## config.mk

```make
export PLATFORM = asap7
export DESIGN_NAME = nw_path_decoder_flat
export DESIGN_NICKNAME = d
export VERILOG_FILES = /design/src/rtl/nw_path_decoder_if.sv /design/src/rtl/nw_path_decoder.sv /design/src/flat_wrapper.sv
export SDC_FILE = /design/constraint.sdc
export NUM_CORES = 1
export LEC_CHECK = 0
export BUFFER_PORTS_ARGS = -buffer_cell BUFx2_ASAP7_75t_R
export CAP_MARGIN = 5
export CORE_AREA = 1.5 1.5 39.7 30.4
export CORNER = BC
export CTS_CLUSTER_DIAMETER = 20
export DETAILED_ROUTE_END_ITERATION = 16
export DIE_AREA = 0 0 41.2 31.9
export PLACE_DENSITY = 0.46
export RECOVER_POWER = 50
export SLEW_MARGIN = 20
export SYNTH_ARGS = -nofsm -noshare
export SYNTH_HDL_FRONTEND = slang
export SYNTH_SLANG_ARGS = --single-unit
```

## constraint.sdc

```tcl
# times in ps, capacitances in fF
create_clock -name clk -period 3200 [get_ports clk]
set_clock_uncertainty 5 [all_clocks]
set_input_delay 480 -clock clk [delete_from_list [all_inputs] [get_ports clk]]
set_output_delay 480 -clock clk [all_outputs]
set_load 5 [all_outputs]
```

## src/rtl/nw_path_decoder_if.sv

```systemverilog
// Stream bundle for nw_path_decoder: traceback coordinate input and
// alignment column output, each with a valid/ready handshake.
interface nw_path_decoder_if #(
   parameter int CWIDTH      = 2,
   parameter int CORD_LENGTH = 8
);
   logic                     in_valid;
   logic                     in_ready;
   logic [2*CORD_LENGTH-1:0] in_data;
   logic                     out_valid;
   logic                     out_ready;
   logic [1:0]               out_op;
   logic [CWIDTH-1:0]        out_c1;
   logic [CWIDTH-1:0]        out_c2;
   logic                     out_match;
   logic                     out_last;

   modport slave (
      input  in_valid, in_data, out_ready,
      output in_ready, out_valid, out_op, out_c1, out_c2,
      output out_match, out_last
   );

   modport master (
      output in_valid, in_data, out_ready,
      input  in_ready, out_valid, out_op, out_c1, out_c2,
      input  out_match, out_last
   );
endinterface

```

## src/rtl/nw_path_decoder.sv

```systemverilog
// Needleman-Wunsch traceback consumer: stacks path steps, replays them forward.
// Optional running alignment score enabled by defining NW_DEC_SCORE_EN.
module nw_path_decoder #(
   parameter int LENGTH      = 10,
   parameter int CWIDTH      = 2,
   parameter int SWIDTH      = 16,
   parameter int CORD_LENGTH = 8,
   parameter int MATCH       = 1,
   parameter int MISMATCH    = -1,
   parameter int INDEL       = -1
) (
   input  logic                     clk,
   input  logic                     reset,
   input  logic                     clear,
   input  logic [LENGTH*CWIDTH-1:0] s1,
   input  logic [LENGTH*CWIDTH-1:0] s2,
   nw_path_decoder_if.slave         bus,
   output logic                     done,
   output logic                     error
`ifdef NW_DEC_SCORE_EN
   ,
   output logic signed [SWIDTH-1:0] score,
   output logic                     score_valid
`endif
);
   localparam int CL    = CORD_LENGTH;
   localparam int DEPTH = 2*LENGTH-1;
   localparam int SPW   = $clog2(DEPTH+1);
   localparam int EW    = 2 + 2*CL;

   if (LENGTH < 2 || LENGTH > 2**CL || SWIDTH < 2 ||
       MATCH >= 2**(SWIDTH-1) || MISMATCH < -(2**(SWIDTH-1)) ||
       INDEL < -(2**(SWIDTH-1))) begin : g_bad_cfg
      $error("nw_path_decoder: unsupported parameter set");
   end

   typedef enum logic [2:0] {
      S_INGEST, S_FLUSH, S_EMIT, S_DONE, S_ERR
   } state_t;

   state_t              r_state;
   logic [EW-1:0]       r_stack [DEPTH];
   logic [SPW-1:0]      r_sp;
   logic                r_pend;
   logic [CL-1:0]       r_px;
   logic [CL-1:0]       r_py;
   logic                r_ov;
   logic [1:0]          r_op;
   logic [CWIDTH-1:0]   r_c1;
   logic [CWIDTH-1:0]   r_c2;
   logic                r_match;
   logic                r_last;

   function automatic logic [CWIDTH-1:0] ch(
      input logic [LENGTH*CWIDTH-1:0] s,
      input logic [CL-1:0]            i
   );
      logic [LENGTH*CWIDTH-1:0] t;
      t = s >> (CWIDTH * (LENGTH - 1 - int'(i)));
      return t[CWIDTH-1:0];
   endfunction

   logic [CL-1:0] w_x, w_y, w_dx, w_dy;
   logic          w_acc, w_range, w_first, w_zero, w_full;
   logic          w_diag, w_up, w_left, w_bad;
   logic [1:0]    w_op;

   assign w_x     = bus.in_data[2*CL-1:CL];
   assign w_y     = bus.in_data[CL-1:0];
   assign w_acc   = bus.in_valid && bus.in_ready;
   // Deltas wrap at coordinate width, so stepping left of 0 never classifies
   assign w_dx    = r_px - 1'b1;
   assign w_dy    = r_py - 1'b1;
   assign w_range = ({1'b0, w_x} < (CL+1)'(LENGTH)) &&
                    ({1'b0, w_y} < (CL+1)'(LENGTH));
   assign w_first = (w_x == CL'(LENGTH-1)) && (w_y == CL'(LENGTH-1));
   assign w_zero  = (w_x == '0) && (w_y == '0);
   assign w_full  = (r_sp == SPW'(DEPTH));
   assign w_diag  = (w_x == w_dx) && (w_y == w_dy);
   assign w_up    = (w_x == r_px) && (w_y == w_dy);
   assign w_left  = (w_x == w_dx) && (w_y == r_py);

   always_comb begin
      w_op  = 2'b00;
      w_bad = 1'b0;
      unique case (1'b1)
         w_diag:  w_op = 2'b10;
         w_up:    w_op = 2'b00;
         w_left:  w_op = 2'b01;
         default: w_bad = 1'b1;
      endcase
   end

   // First load reads the top; a pop reloads from the entry beneath it
   logic [SPW-1:0]    w_idx;
   logic [EW-1:0]     w_sel;
   logic [1:0]        w_eop;
   logic [CL-1:0]     w_ex, w_ey;
   logic [CWIDTH-1:0] w_ch1, w_ch2;

   assign w_idx = r_ov ? r_sp - SPW'(2) : r_sp - SPW'(1);
   assign w_sel = r_stack[w_idx];
   assign w_eop = w_sel[EW-1:EW-2];
   assign w_ex  = w_sel[2*CL-1:CL];
   assign w_ey  = w_sel[CL-1:0];
   assign w_ch1 = ch(s1, w_ey);
   assign w_ch2 = ch(s2, w_ex);

`ifdef NW_DEC_SCORE_EN
   logic signed [SWIDTH-1:0] r_score;
   logic signed [SWIDTH-1:0] w_wt;
   assign w_wt = (r_op == 2'b10) ?
                 (r_match ? SWIDTH'(MATCH) : SWIDTH'(MISMATCH)) :
                 SWIDTH'(INDEL);
   assign score       = r_score;
   assign score_valid = (r_state == S_DONE);
`endif

   always_ff @(posedge clk or posedge reset) begin
      if (reset) begin
         r_state <= S_INGEST;
         r_sp    <= '0;
         r_pend  <= 1'b0;
         r_px    <= '0;
         r_py    <= '0;
         r_ov    <= 1'b0;
         r_op    <= '0;
         r_c1    <= '0;
         r_c2    <= '0;
         r_match <= 1'b0;
         r_last  <= 1'b0;
         for (int k = 0; k < DEPTH; k++) r_stack[k] <= '0;
`ifdef NW_DEC_SCORE_EN
         r_score <= '0;
`endif
      end else begin
         unique case (r_state)
            S_INGEST: begin
               if (w_acc) begin
                  if (!w_range) begin
                     r_state <= S_ERR;
                  end else if (!r_pend) begin
                     if (w_first) begin
                        r_px   <= w_x;
                        r_py   <= w_y;
                        r_pend <= 1'b1;
                     end else begin
                        r_state <= S_ERR;
                     end
                  end else if (w_bad || w_full) begin
                     r_state <= S_ERR;
                  end else begin
                     r_stack[r_sp] <= {w_op, r_px, r_py};
                     r_sp          <= r_sp + SPW'(1);
                     r_px          <= w_x;
                     r_py          <= w_y;
                     if (w_zero) r_state <= S_FLUSH;
                  end
               end
            end
            S_FLUSH: begin
               if (w_full) begin
                  r_state <= S_ERR;
               end else begin
                  r_stack[r_sp] <= {2'b10, r_px, r_py};
                  r_sp          <= r_sp + SPW'(1);
                  r_state       <= S_EMIT;
               end
            end
            S_EMIT: begin
               if (!r_ov || bus.out_ready) begin
`ifdef NW_DEC_SCORE_EN
                  if (r_ov) r_score <= r_score + w_wt;
`endif
                  if (r_ov && r_sp == SPW'(1)) begin
                     r_sp    <= '0;
                     r_ov    <= 1'b0;
                     r_op    <= '0;
                     r_c1    <= '0;
                     r_c2    <= '0;
                     r_match <= 1'b0;
                     r_last  <= 1'b0;
                     r_state <= S_DONE;
                  end else begin
                     if (r_ov) r_sp <= r_sp - SPW'(1);
                     r_ov    <= 1'b1;
                     r_op    <= w_eop;
                     r_c1    <= (w_eop == 2'b01) ? '0 : w_ch1;
                     r_c2    <= (w_eop == 2'b00) ? '0 : w_ch2;
                     r_match <= (w_eop == 2'b10) && (w_ch1 == w_ch2);
                     r_last  <= r_ov ? (r_sp == SPW'(2)) : (r_sp == SPW'(1));
                  end
               end
            end
            S_DONE, S_ERR: begin
               if (clear) begin
                  r_state <= S_INGEST;
                  r_sp    <= '0;
                  r_pend  <= 1'b0;
`ifdef NW_DEC_SCORE_EN
                  r_score <= '0;
`endif
               end
            end
            default: r_state <= S_ERR;
         endcase
      end
   end

   assign bus.in_ready  = (r_state == S_INGEST) && !reset;
   assign bus.out_valid = r_ov;
   assign bus.out_op    = r_op;
   assign bus.out_c1    = r_c1;
   assign bus.out_c2    = r_c2;
   assign bus.out_match = r_match;
   assign bus.out_last  = r_last;
   assign done          = (r_state == S_DONE);
   assign error         = (r_state == S_ERR);
endmodule

```

## src/flat_wrapper.sv

```systemverilog
// flat-port wrapper written by rule: the top's interface ports become plain ports
module nw_path_decoder_flat 
#(
   parameter int LENGTH      = 10,
   parameter int CWIDTH      = 2,
   parameter int SWIDTH      = 16,
   parameter int CORD_LENGTH = 8,
   parameter int MATCH       = 1,
   parameter int MISMATCH    = -1,
   parameter int INDEL       = -1
)
  (clk, reset, clear, s1, s2, done, error, bus_in_valid, bus_in_data, bus_out_ready, bus_in_ready, bus_out_valid, bus_out_op, bus_out_c1, bus_out_c2, bus_out_match, bus_out_last);
  nw_path_decoder_if #(.CWIDTH(CWIDTH), .CORD_LENGTH(CORD_LENGTH)) bus_i ();
  input  logic clk;
  input  logic reset;
  input  logic clear;
  input  logic [LENGTH*CWIDTH-1:0] s1;
  input  logic [LENGTH*CWIDTH-1:0] s2;
  output logic done;
  output logic error;
  input wire logic [$bits(bus_i.in_valid)-1:0] bus_in_valid;
  input wire logic [$bits(bus_i.in_data)-1:0] bus_in_data;
  input wire logic [$bits(bus_i.out_ready)-1:0] bus_out_ready;
  output wire logic [$bits(bus_i.in_ready)-1:0] bus_in_ready;
  output wire logic [$bits(bus_i.out_valid)-1:0] bus_out_valid;
  output wire logic [$bits(bus_i.out_op)-1:0] bus_out_op;
  output wire logic [$bits(bus_i.out_c1)-1:0] bus_out_c1;
  output wire logic [$bits(bus_i.out_c2)-1:0] bus_out_c2;
  output wire logic [$bits(bus_i.out_match)-1:0] bus_out_match;
  output wire logic [$bits(bus_i.out_last)-1:0] bus_out_last;
  assign bus_i.in_valid = bus_in_valid;
  assign bus_i.in_data = bus_in_data;
  assign bus_i.out_ready = bus_out_ready;
  assign bus_in_ready = bus_i.in_ready;
  assign bus_out_valid = bus_i.out_valid;
  assign bus_out_op = bus_i.out_op;
  assign bus_out_c1 = bus_i.out_c1;
  assign bus_out_c2 = bus_i.out_c2;
  assign bus_out_match = bus_i.out_match;
  assign bus_out_last = bus_i.out_last;
  nw_path_decoder #(.LENGTH(LENGTH), .CWIDTH(CWIDTH), .SWIDTH(SWIDTH), .CORD_LENGTH(CORD_LENGTH), .MATCH(MATCH), .MISMATCH(MISMATCH), .INDEL(INDEL)) u_core (.clk(clk), .reset(reset), .clear(clear), .s1(s1), .s2(s2), .bus(bus_i), .done(done), .error(error));
endmodule
```

==> results of run 1 <==
[Yosys cell counts (4+ instances only)]
cell / n
AND2x4: 4
BUFx6f: 13
NAND2x2: 14
OAI22x1: 11
OR3x1: 48
AOI22x1: 7
AND4x1: 33
BUFx3: 27
NAND3x1: 5
NAND2x1: 235
AOI21x1: 167
XOR2x2: 21
AOI211x1: 5
AO32x1: 16
AND5x1: 34
OR2x2: 25
NOR2x1: 34
OR5x1: 4
AND2x2: 256
AO221x1: 43
AO21x1: 130
OA21x2: 215
OAI21x1: 20
AND3x1: 73
OA22x2: 21
DFFASRHQNx1: 376
XNOR2x2: 7
AO211x2: 6
OA222x2: 5
AO22x1: 19
INVx1: 82
OA211x2: 54
MAJx2: 16
AOI221x1: 8
BUFx2: 142
OR4x1: 15
[power breakdown]
part | internal (mW) | total [mW] | leakage [nW] | switching [mW]
Sequential | 0.214 | 0.243 | 47.5 | 0.0290
Clock | 0.0690 | 0.134 | 8.02 | 0.0649
Combinational | 0.199 | 0.453 | 147 | 0.254
Total | 0.482 | 0.830 | 203 | 0.347
[sequential cells by signal, summed over array words and instances (netlist names)]
register,count
u_core.r_state,3
u_core.r_px,8
u_core.bus.out_last,1
u_core.bus.out_op,2
u_core.bus.out_c2,2
u_core.r_py,8
u_core.r_pend,1
u_core.bus.out_match,1
u_core.bus.out_c1,2
u_core.bus.out_valid,1
u_core.r_stack,342
u_core.r_sp,5
[critical path: cells and delay by family]
family,cells,cell delay (ps)
AND/OR/NAND/NOR,1,53
buffers and inverters,3,112
[per-layer routing]
| metal | vias up | GRT usage [%] |
|---|---|---|
| M7 | - | 0 |
| M6 | 0 | 0 |
| M5 | 0 | 0.8507 |
| M4 | 117 | 2.229 |
| M3 | 1527 | 15.81 |
| M2 | 14132 | 22.53 |
| M1 | 7995 | - |
[area by class of cell]
class / instances / area share, %
clock buffers: 30 / 2.219
multi-input cells: 1570 / 46.98
flip-flops and latches: 376 / 40.77
repair buffers: 89 / 1.906
tie cells: 376 / 4.704
inverters: 84 / 1.059
well taps: 266 / 2.219
clock inverters: 5 / 0.1376
[how the worst max path moves through the flow]
stage | endpoint | slack (ps) | depth (start not counted)
6_report | bus_in_ready | 2033 | 4
2_1_floorplan | bus_in_ready | 1348 | 2
5_1_grt | bus_in_ready | 2015 | 4
3_3_place_gp | bus_in_ready | 2106 | 4
4_1_cts | bus_in_ready | 2110 | 4
3_5_place_dp | bus_in_ready | 2110 | 4
[cell families (layout without fill, tap and decap cells)]
group / after synthesis / after routing
flops: 376 / 376
buf+inv: 268 / 208
fa+ha+maj: 16 / 16
simple gates: 789 / 789
other cells: 1 / 376
xor+xnor: 29 / 29
compound gates: 736 / 736
[stage by stage]
| step | hold slack, ps | cells | power, mW | area (µm²) |
|---|---|---|---|---|
| 2_1_floorplan | 31.78 | 2590 | 0.6335 | 341.8 |
| 3_3_place_gp | 33.15 | 2761 | 0.6913 | 341.7 |
| 3_5_place_dp | 33.51 | 2761 | 0.6933 | 341.7 |
| 4_1_cts | 33.57 | 2796 | 0.8269 | 349.9 |
| 5_1_grt | 34.70 | 2796 | 0.8546 | 349.6 |
| 6_report | 33.68 | 2796 | 0.8297 | 349.6 |
==> results.yml, run 1 <==
global_route:
  overflow: 0
  grt_max_degree: 115
  grt_pass1_vias: 20309
  grt_usage_pct: 8.471
  grt_pass1_wl_um: 13580
synthesis:
  yosysSeqAreaShare_pct: 43.80
  synth_cells: 2215
  synth-compound-area-share_pct: 25.80
  synth.avg_cell_area_um2: 0.1469
  synth_area_um2: 325.4
  yosysUniqueCellTypes: 51
  synth.area.top_cells: "DFFASRHQNx1 (44%), AND2x2 (6.9%), OA21x2 (6.7%), NAND2x1 (6.3%), AOI21x1 (6.0%)"
  synth_xor_area_share_pct: 1.434
  ys_warn_count: 1
  yosysTopAreaCell: "DFFASRHQNx1"
  async_flop_share_pct: 100.0
  yosys.area_share.simple_pct: 22.60
  synth_top_area_share_pct: 43.80
  synth_top_flop_cell: "DFFASRHQNx1"
  synth_comb_area_leader: "compound AO/OA/AOI/OAI gates"
  synth_fa_ha_area_share_pct: 0.6452
  synth-seq-cells: 376
route:
  m3_length_um: 4307
  vias: 23771
  top_layer: "M5"
  vias_per_cell: 8.502
  dr_wl_m4_um: 910
  drt-initial-drc-count: 638
  wl_per_cell_um: 3.428
  ant_nets: 0
  wl_m2_um: 4184
  drc: 0
  wirelength_um: 9584
  drt_pass1_iterations: 4
placed_design:
  io_buffers: 72
  dp_worst_setup_slack_ps: 2110
  gp_congestion: 0.5690
  place_hpwl_um: 6282
sta:
  fin_crit_sh_pct: 36.46
  setup_violations: 0
  setup_ws_ps: 2033
  hold_violations: 0
  report.final.slew_viol_count: 213
  maxSlewHeadroom_pct: -40.17
  worstMarginPinSlew_ps: 448.5
  period_minus_slack_ps: 1167
  maxClockFrequency_ghz: 0.8570
  rsz0062_at_grt: "false"
  tns_ps: 0
final_layout:
  fill_cells: 5003
  area_growth_pct: 7.438
  layout_common_cells: "DFFASRHQNx1 (376), TIEHIx1 (376), AND2x2 (256), NAND2x1 (235), OA21x2 (215)"
  multi_input_area_um2: 164.3
  nets: 2579
  utilization_pct: 32.00
  drive_gt1_share_pct: 30.99
  antennaDiodeCount: 0
  seqCellArea_um2: 142.5
clocking:
  cts_buffers: 21
  htreeDepth: 1
  ctsResizeCount: 0
  postCtsSetupRepairBufs: 0
  holdBufCountCts: 0
  clock_latency_ps: 74
  cts_tree: "done"
  clock_path_buffers: 3
  path_clk_slew_ps: 16
  clock-sinks: 376
  cts-root-buf: "BUFx8"
die:
  die-area_mm2: 0.001314
  core_area_mm2: 0.001093
  fp-row-count: 106
  die_h_um: 31.90
  initial_utilization_pct: 29.78
  die_w_um: 41.20
  num_io_pins: 73
setup_path:
  reg2reg_from: "u_core.r_sp[0]$_DFFE_PP0P_"
  path_cells: "BUFx2 -> INVx1 -> AND2x2 -> BUFx2"
  cpMaxStageDelayCell: "INVx1"
  path_common_cell: "BUFx2"
  path_class: "primary input to output pin"
  crit_path_max_incr_delay_ps: 79
  r2r-end: "u_core.bus.out_match$_DFFE_PP0P_"
  rr_worst_depth: 12
  worst-r2r-setup-slack_ps: 2493
  end_kind: "output pin"
  crit_start: "reset"
  critPathArrivalTime_ps: 682
  cp_data_required_time_ps: 2715
  path_max_fanout: 40
  critPathLaunchType: "primary input"
min_path:
  worstHoldStart: "u_core.r_stack[101]$_DFFE_PP0P_"
  hold_class: "flip-flop to flip-flop"
  hold_path_depth: 1
  worstHoldEndpoint: "u_core.r_stack[101]$_DFFE_PP0P_"
status:
  status: "complete, but fails checks"
  violations: "capacitance limit, slew limit"
power:
  ir_worst_vdd_uv: 742.5
  powerDensity_mw_per_mm2: 2373
  power_leakage_nw: 202.7
job:
  maxCapViolations: 2
(Power assumes the default switching activity.)
==> run 2, diff against run 1 <==
PLACE_DENSITY = 0.48   (was 0.46)
clock period = 970 ps   (was 3200 ps; I/O delays follow)
==> run 2 against run 1 <==
Compared with the run above: total power grew to 3.3 times the previous value; the run now ends clean; worst setup slack got worse by 1600 ps; critical endpoint is now u_core.bus.out_match$_DFFE_PP0P_; sequential power grew to 3.3 times the previous value; clock-buffer cell count increased by 2; hold slack better by 0.36 ps; clock power grew to 3.5 times the previous value; die area did not move; largest power group unchanged; register-to-register slack lost 2100 ps; global-route usage decreased by 0.099 points.
==> results.yml, run 2 (synthesis gave the netlist of run 1 again) <==
sta:
  report.final.slew_viol_count: 0
  worstMarginPinSlew_ps: 273.8
  setup_ws_ps: 388.6
  rsz0062_at_grt: "false"
  fin_crit_sh_pct: 59.94
  tns_ps: 0
  setup_violations: 0
  period_minus_slack_ps: 581.4
  hold_violations: 0
  maxClockFrequency_ghz: 1.720
  maxSlewHeadroom_pct: 14.45
setup_path:
  r2r-end: "u_core.bus.out_match$_DFFE_PP0P_"
  critPathLaunchType: "flip-flop"
  worst-r2r-setup-slack_ps: 389
  path_cells: "BUFx6f -> INVx3 -> NAND2x1 -> OA22x2 -> AO221x1 -> AND4x1 -> NAND2x1 -> OA211x2 -> OR3x1 -> AO221x1 -> XOR2x2 -> AO32x1"
  crit_start: "u_core.bus.out_valid$_DFFE_PP0P_"
  rr_worst_depth: 12
  end_kind: "flip-flop"
  path_class: "flip-flop to flip-flop"
  crit_path_max_incr_delay_ps: 115
  path_max_fanout: 63
  cpMaxStageDelayCell: "NAND2x1"
  reg2reg_from: "u_core.bus.out_valid$_DFFE_PP0P_"
  cp_data_required_time_ps: 1021
  critPathArrivalTime_ps: 633
  crit_path_end: "u_core.bus.out_match$_DFFE_PP0P_"
power:
  power_leakage_nw: 203.7
  ir_worst_vdd_uv: 2520
  switchingPower_mw: 1.140
  powerDensity_mw_per_mm2: 7824
  intPower_mw: 1.606
  power.share.switching_pct: 41.52
  clkPwrFrac_pct: 17.2
  p_comb_share_pct: 53.7
  p_seq_share_pct: 29.1
die:
  die_w_um: 41.20
  core_area_mm2: 0.001093
  fp-row-count: 106
  die_h_um: 31.90
  num_io_pins: 73
  die-area_mm2: 0.001314
  initial_utilization_pct: 29.78
route:
  ant_nets: 0
  vias: 23946
  drt_pass1_iterations: 5
  wirelength_um: 9516
  wl_per_cell_um: 3.396
  drt-initial-drc-count: 698
  drc: 0
  vias_per_cell: 8.546
clocking:
  path_clk_slew_ps: 18
  clock_path_buffers: 3
  clock_latency_ps: 76
  cts-root-buf: "BUFx8"
  cts_tree: "done"
  htreeDepth: 1
  clock-sinks: 376
  postCtsSetupRepairBufs: 0
  cts_buffers: 22
  holdBufCountCts: 0
  ctsResizeCount: 0
placed_design:
  io_buffers: 72
  dp_worst_setup_slack_ps: 431.4
  gp_congestion: 0.5749
  place_hpwl_um: 6411
  dp.cells: 2761
  dpl-instance-area_um2: 341.7
final_layout:
  antennaDiodeCount: 0
  reg.largest.list: "u_core.r_stack x342, u_core.r_px x8, u_core.r_py x8"
  drive_gt1_share_pct: 31.19
  layout_common_cells: "DFFASRHQNx1 (376), TIEHIx1 (376), AND2x2 (256), NAND2x1 (235), OA21x2 (215)"
  nets: 2581
  largest_reg_flops: 342
  final_area_um2: 351.1
  area_growth_pct: 7.886
  regMostFlops: "u_core.r_stack"
  finalNonFillerCells: 2802
global_route:
  overflow: 0
  grt_max_degree: 92
  grt_pass1_vias: 20291
  grt_usage_pct: 8.373
  grt_pass1_wl_um: 13480
status:
  status: "finished clean"
min_path:
  hold_class: "flip-flop to flip-flop"
  hold_path_depth: 1
job:
  maxCapViolations: 0
[run 2: power groups by stage]
stage               clock network, mW  registers (mW)  logic, mW
finish                          0.473           0.799       1.47
detailed placement                  0           0.810       1.45
CTS                             0.479           0.797       1.46
global route                    0.497           0.804       1.52
floorplan                           0           0.796       1.28
global placement                    0           0.809       1.45
[run 2: per-layer routing]
metal | vias to the layer above | part of all wire (%) | wire [µm] | GRT usage (%)
M1 | 8001 | - | - | -
M2 | 14358 | 44 | 4226 | 22.61
M3 | 1473 | 44 | 4222 | 15.48
M4 | 114 | 9.4 | 899 | 2.036
M5 | 0 | 1.8 | 167 | 0.8263
M6 | 0 | 0 | 0 | 0
M7 | - | 0 | 0 | 0
[run 2: critical path, delay by kind of cell (launching register included)]
kind / cells / cell delay (ps)
and+or+nand+nor: 4 / 201
AOI/OAI and AO/OA: 5 / 132
buffers and inverters: 2 / 95
DFF: 1 / 44
xor gates and xnor gates: 1 / 26
[run 2: cell type report]
| type | count | area, µm² |
|---|---|---|
| Sequential cell | 376 | 142.5 |
| Clock buffer | 32 | 8.340 |
| Timing Repair Buffer | 90 | 6.823 |
| Tap cell | 266 | 7.757 |
| Clock inverter | 8 | 1.181 |
| Tie cell | 376 | 16.45 |
| Multi-Input combinational cell | 1570 | 164.3 |
| Fill cell | 5026 | 741.6 |
| Inverter | 84 | 3.718 |
[run 2: worst min path at each step]
stage,startpoint,endpoint
after floorplan,u_core.r_stack[112]$_DFFE_PP0P_,u_core.r_stack[112]$_DFFE_PP0P_
after global placement,u_core.r_stack[112]$_DFFE_PP0P_,u_core.r_stack[112]$_DFFE_PP0P_
after detailed placement,u_core.r_stack[112]$_DFFE_PP0P_,u_core.r_stack[112]$_DFFE_PP0P_
after CTS,u_core.r_stack[112]$_DFFE_PP0P_,u_core.r_stack[112]$_DFFE_PP0P_
after global routing,u_core.r_stack[323]$_DFFE_PP0P_,u_core.r_stack[323]$_DFFE_PP0P_
final,u_core.r_stack[120]$_DFFE_PP0P_,u_core.r_stack[120]$_DFFE_PP0P_
[run 2: through the flow]
step	utilization, %	total power, mW	hold slack, ps
finish	32.13	2.747	34.04
global route	32.13	2.824	35.20
CTS	32.14	2.735	33.99
detailed placement	31.27	2.264	33.82
global placement	31.27	2.259	33.22
floorplan	-	2.074	31.78
==> run 3, diff against run 2 <==
PLACE_DENSITY = 0.46   (was 0.48)
clock period = 610 ps   (was 970 ps; I/O delays follow)
==> run 3 against run 2 <==
Compared with the run above: the run now ends with capacitance limit, slew limit unresolved; fmax rose by 18%; routed wire length is 1.9% higher; via count grew 0.22%; combinational power up 60%; sequential power grew 59%; die area did not move; largest power group unchanged; highest routed layer unchanged.
==> results.yml, run 3 (synthesis gave the netlist of run 1 again) <==
final_layout:
  drive_gt1_share_pct: 31.54
  area_growth_pct: 8.343
  largest_reg_flops: 342
  reg.largest.list: "u_core.r_stack x342, u_core.r_px x8, u_core.r_py x8"
  antennaDiodeCount: 0
  regMostFlops: "u_core.r_stack"
  fill_cells: 5004
  nets: 2595
  finalNonFillerCells: 2815
  layout_common_cells: "DFFASRHQNx1 (376), TIEHIx1 (376), AND2x2 (256), NAND2x1 (235), OA21x2 (215)"
sta:
  hold_violations: 0
  worstMarginPinSlew_ps: 434.0
  fin_crit_sh_pct: 81.05
  maxSlewHeadroom_pct: -35.63
  setup_ws_ps: 115.6
  period_minus_slack_ps: 494.4
  rsz0062_at_grt: "false"
  maxClockFrequency_ghz: 2.023
  tns_ps: 0
  setup_violations: 0
  report.final.slew_viol_count: 123
route:
  vias_per_cell: 8.525
  drt-initial-drc-count: 627
  wirelength_um: 9699
  ant_nets: 0
  wl_per_cell_um: 3.445
  drc: 0
  vias: 23999
  drt_pass1_iterations: 4
power:
  clkPwrFrac_pct: 17.4
  switchingPower_mw: 1.810
  ir_worst_vdd_uv: 3960
  power.share.switching_pct: 41.29
  finalPower_mw: 4.384
  powerDensity_mw_per_mm2: 12440
  p_comb_share_pct: 53.6
  power_leakage_nw: 206.2
  intPower_mw: 2.574
  p_seq_share_pct: 29.1
clocking:
  ctsResizeCount: 0
  cts-root-buf: "BUFx8"
  htreeDepth: 1
  path_clk_slew_ps: 14
  clock_path_buffers: 3
  cts_tree: "done"
  holdBufCountCts: 0
  postCtsSetupRepairBufs: 0
  clock-sinks: 376
  clock_latency_ps: 76
  cts_buffers: 22
min_path:
  hold_path_depth: 2
  hold_class: "primary input to flip-flop"
setup_path:
  rr_worst_depth: 10
  path_max_fanout: 20
  critPathArrivalTime_ps: 545
  path_class: "flip-flop to flip-flop"
  cp_data_required_time_ps: 660
  critPathLaunchType: "flip-flop"
  end_kind: "flip-flop"
global_route:
  grt_pass1_wl_um: 13740
  grt_usage_pct: 8.573
  grt_pass1_vias: 20287
  overflow: 0
  grt_max_degree: 123
placed_design:
  gp_congestion: 0.5781
  dp_worst_setup_slack_ps: 131.9
  io_buffers: 72
  place_hpwl_um: 6607
  dp.cells: 2775
status:
  violations: "capacitance limit, slew limit"
  status: "complete, but fails checks"
die:
  die-area_mm2: 0.001314
  core_area_mm2: 0.001093
  num_io_pins: 73
  initial_utilization_pct: 29.78
  die_w_um: 41.20
  die_h_um: 31.90
  fp-row-count: 106
job:
  maxCapViolations: 1
run 3: changes by cell type in the layout (fill, tap and decap cells not counted):
cell,delta
CKINVDCx8,-1
INVx4,+1
CKINVDCx12,-1
BUFx3,+13
BUFx16f,+2
BUFx12,+2
INVx3,-2
INVx5,+2
BUFx2,-4
BUFx8,-2
BUFx6f,+3
run 3: area by class of cell:
cell class,count,area [µm²],share of cell area [%]
Tie cell,376,16.45,4.665
Clock inverter,7,0.6269,0.1778
Timing Repair Buffer,104,8.500,2.411
Inverter,84,3.718,1.055
Sequential cell,376,142.5,40.43
Tap cell,266,7.757,2.200
Clock buffer,32,8.704,2.469
Multi-Input combinational cell,1570,164.3,46.59
run 3: power groups by stage:
stage,clock (mW),combinational (mW),sequential (mW)
global placement,0,2.31,1.29
CTS,0.773,2.32,1.27
finish,0.762,2.35,1.27
detailed placement,0,2.31,1.29
global route,0.800,2.42,1.28
floorplan,0,2.03,1.26
run 3: path summary, 6_finish.rpt:
kind                                              endpoint  slack (ps)                             from
max                        u_core.r_stack[292]$_DFFE_PP0P_         116       u_core.r_py[0]$_DFFE_PP0P_
min                             u_core.r_py[2]$_DFFE_PP0P_          29                   bus_in_data[2]
max reg2reg                u_core.r_stack[292]$_DFFE_PP0P_         116       u_core.r_py[0]$_DFFE_PP0P_
min reg2reg                u_core.r_stack[112]$_DFFE_PP0P_          34  u_core.r_stack[112]$_DFFE_PP0P_
max in group asynchronous  u_core.r_stack[254]$_DFFE_PP0P_         152                            reset
min in group asynchronous  u_core.r_stack[168]$_DFFE_PP0P_          59                            reset
run 3: layer usage:
metal,GRT usage [%],routed length [µm],vias to the layer above
M1,-,-,8030
M2,23.46,4333,14247
M3,15.63,4261,1583
M4,2.025,921,139
M5,0.8598,183,0
M6,0,0,0
M7,0,0,-
run 3: worst max-delay path, stage by stage (launching register included):
cell and delay, ps:
DFFASRHQNx1 101, AND3x1 34, XOR2x2 20, OA211x2 26
OA211x2 28, OA211x2 30, OA211x2 28, AO22x2 37
AND2x4 37, NAND2x1 69, OA21x2 32
run 3: metrics by stage:
step	util (%)	hold slack (ps)	area, µm²
floorplan	-	31.78	341.8
global placement	31.40	33.45	343.1
detailed placement	31.40	33.15	343.1
CTS	32.26	13.35	352.5
global route	32.27	24.16	352.5
finish	32.27	28.87	352.5
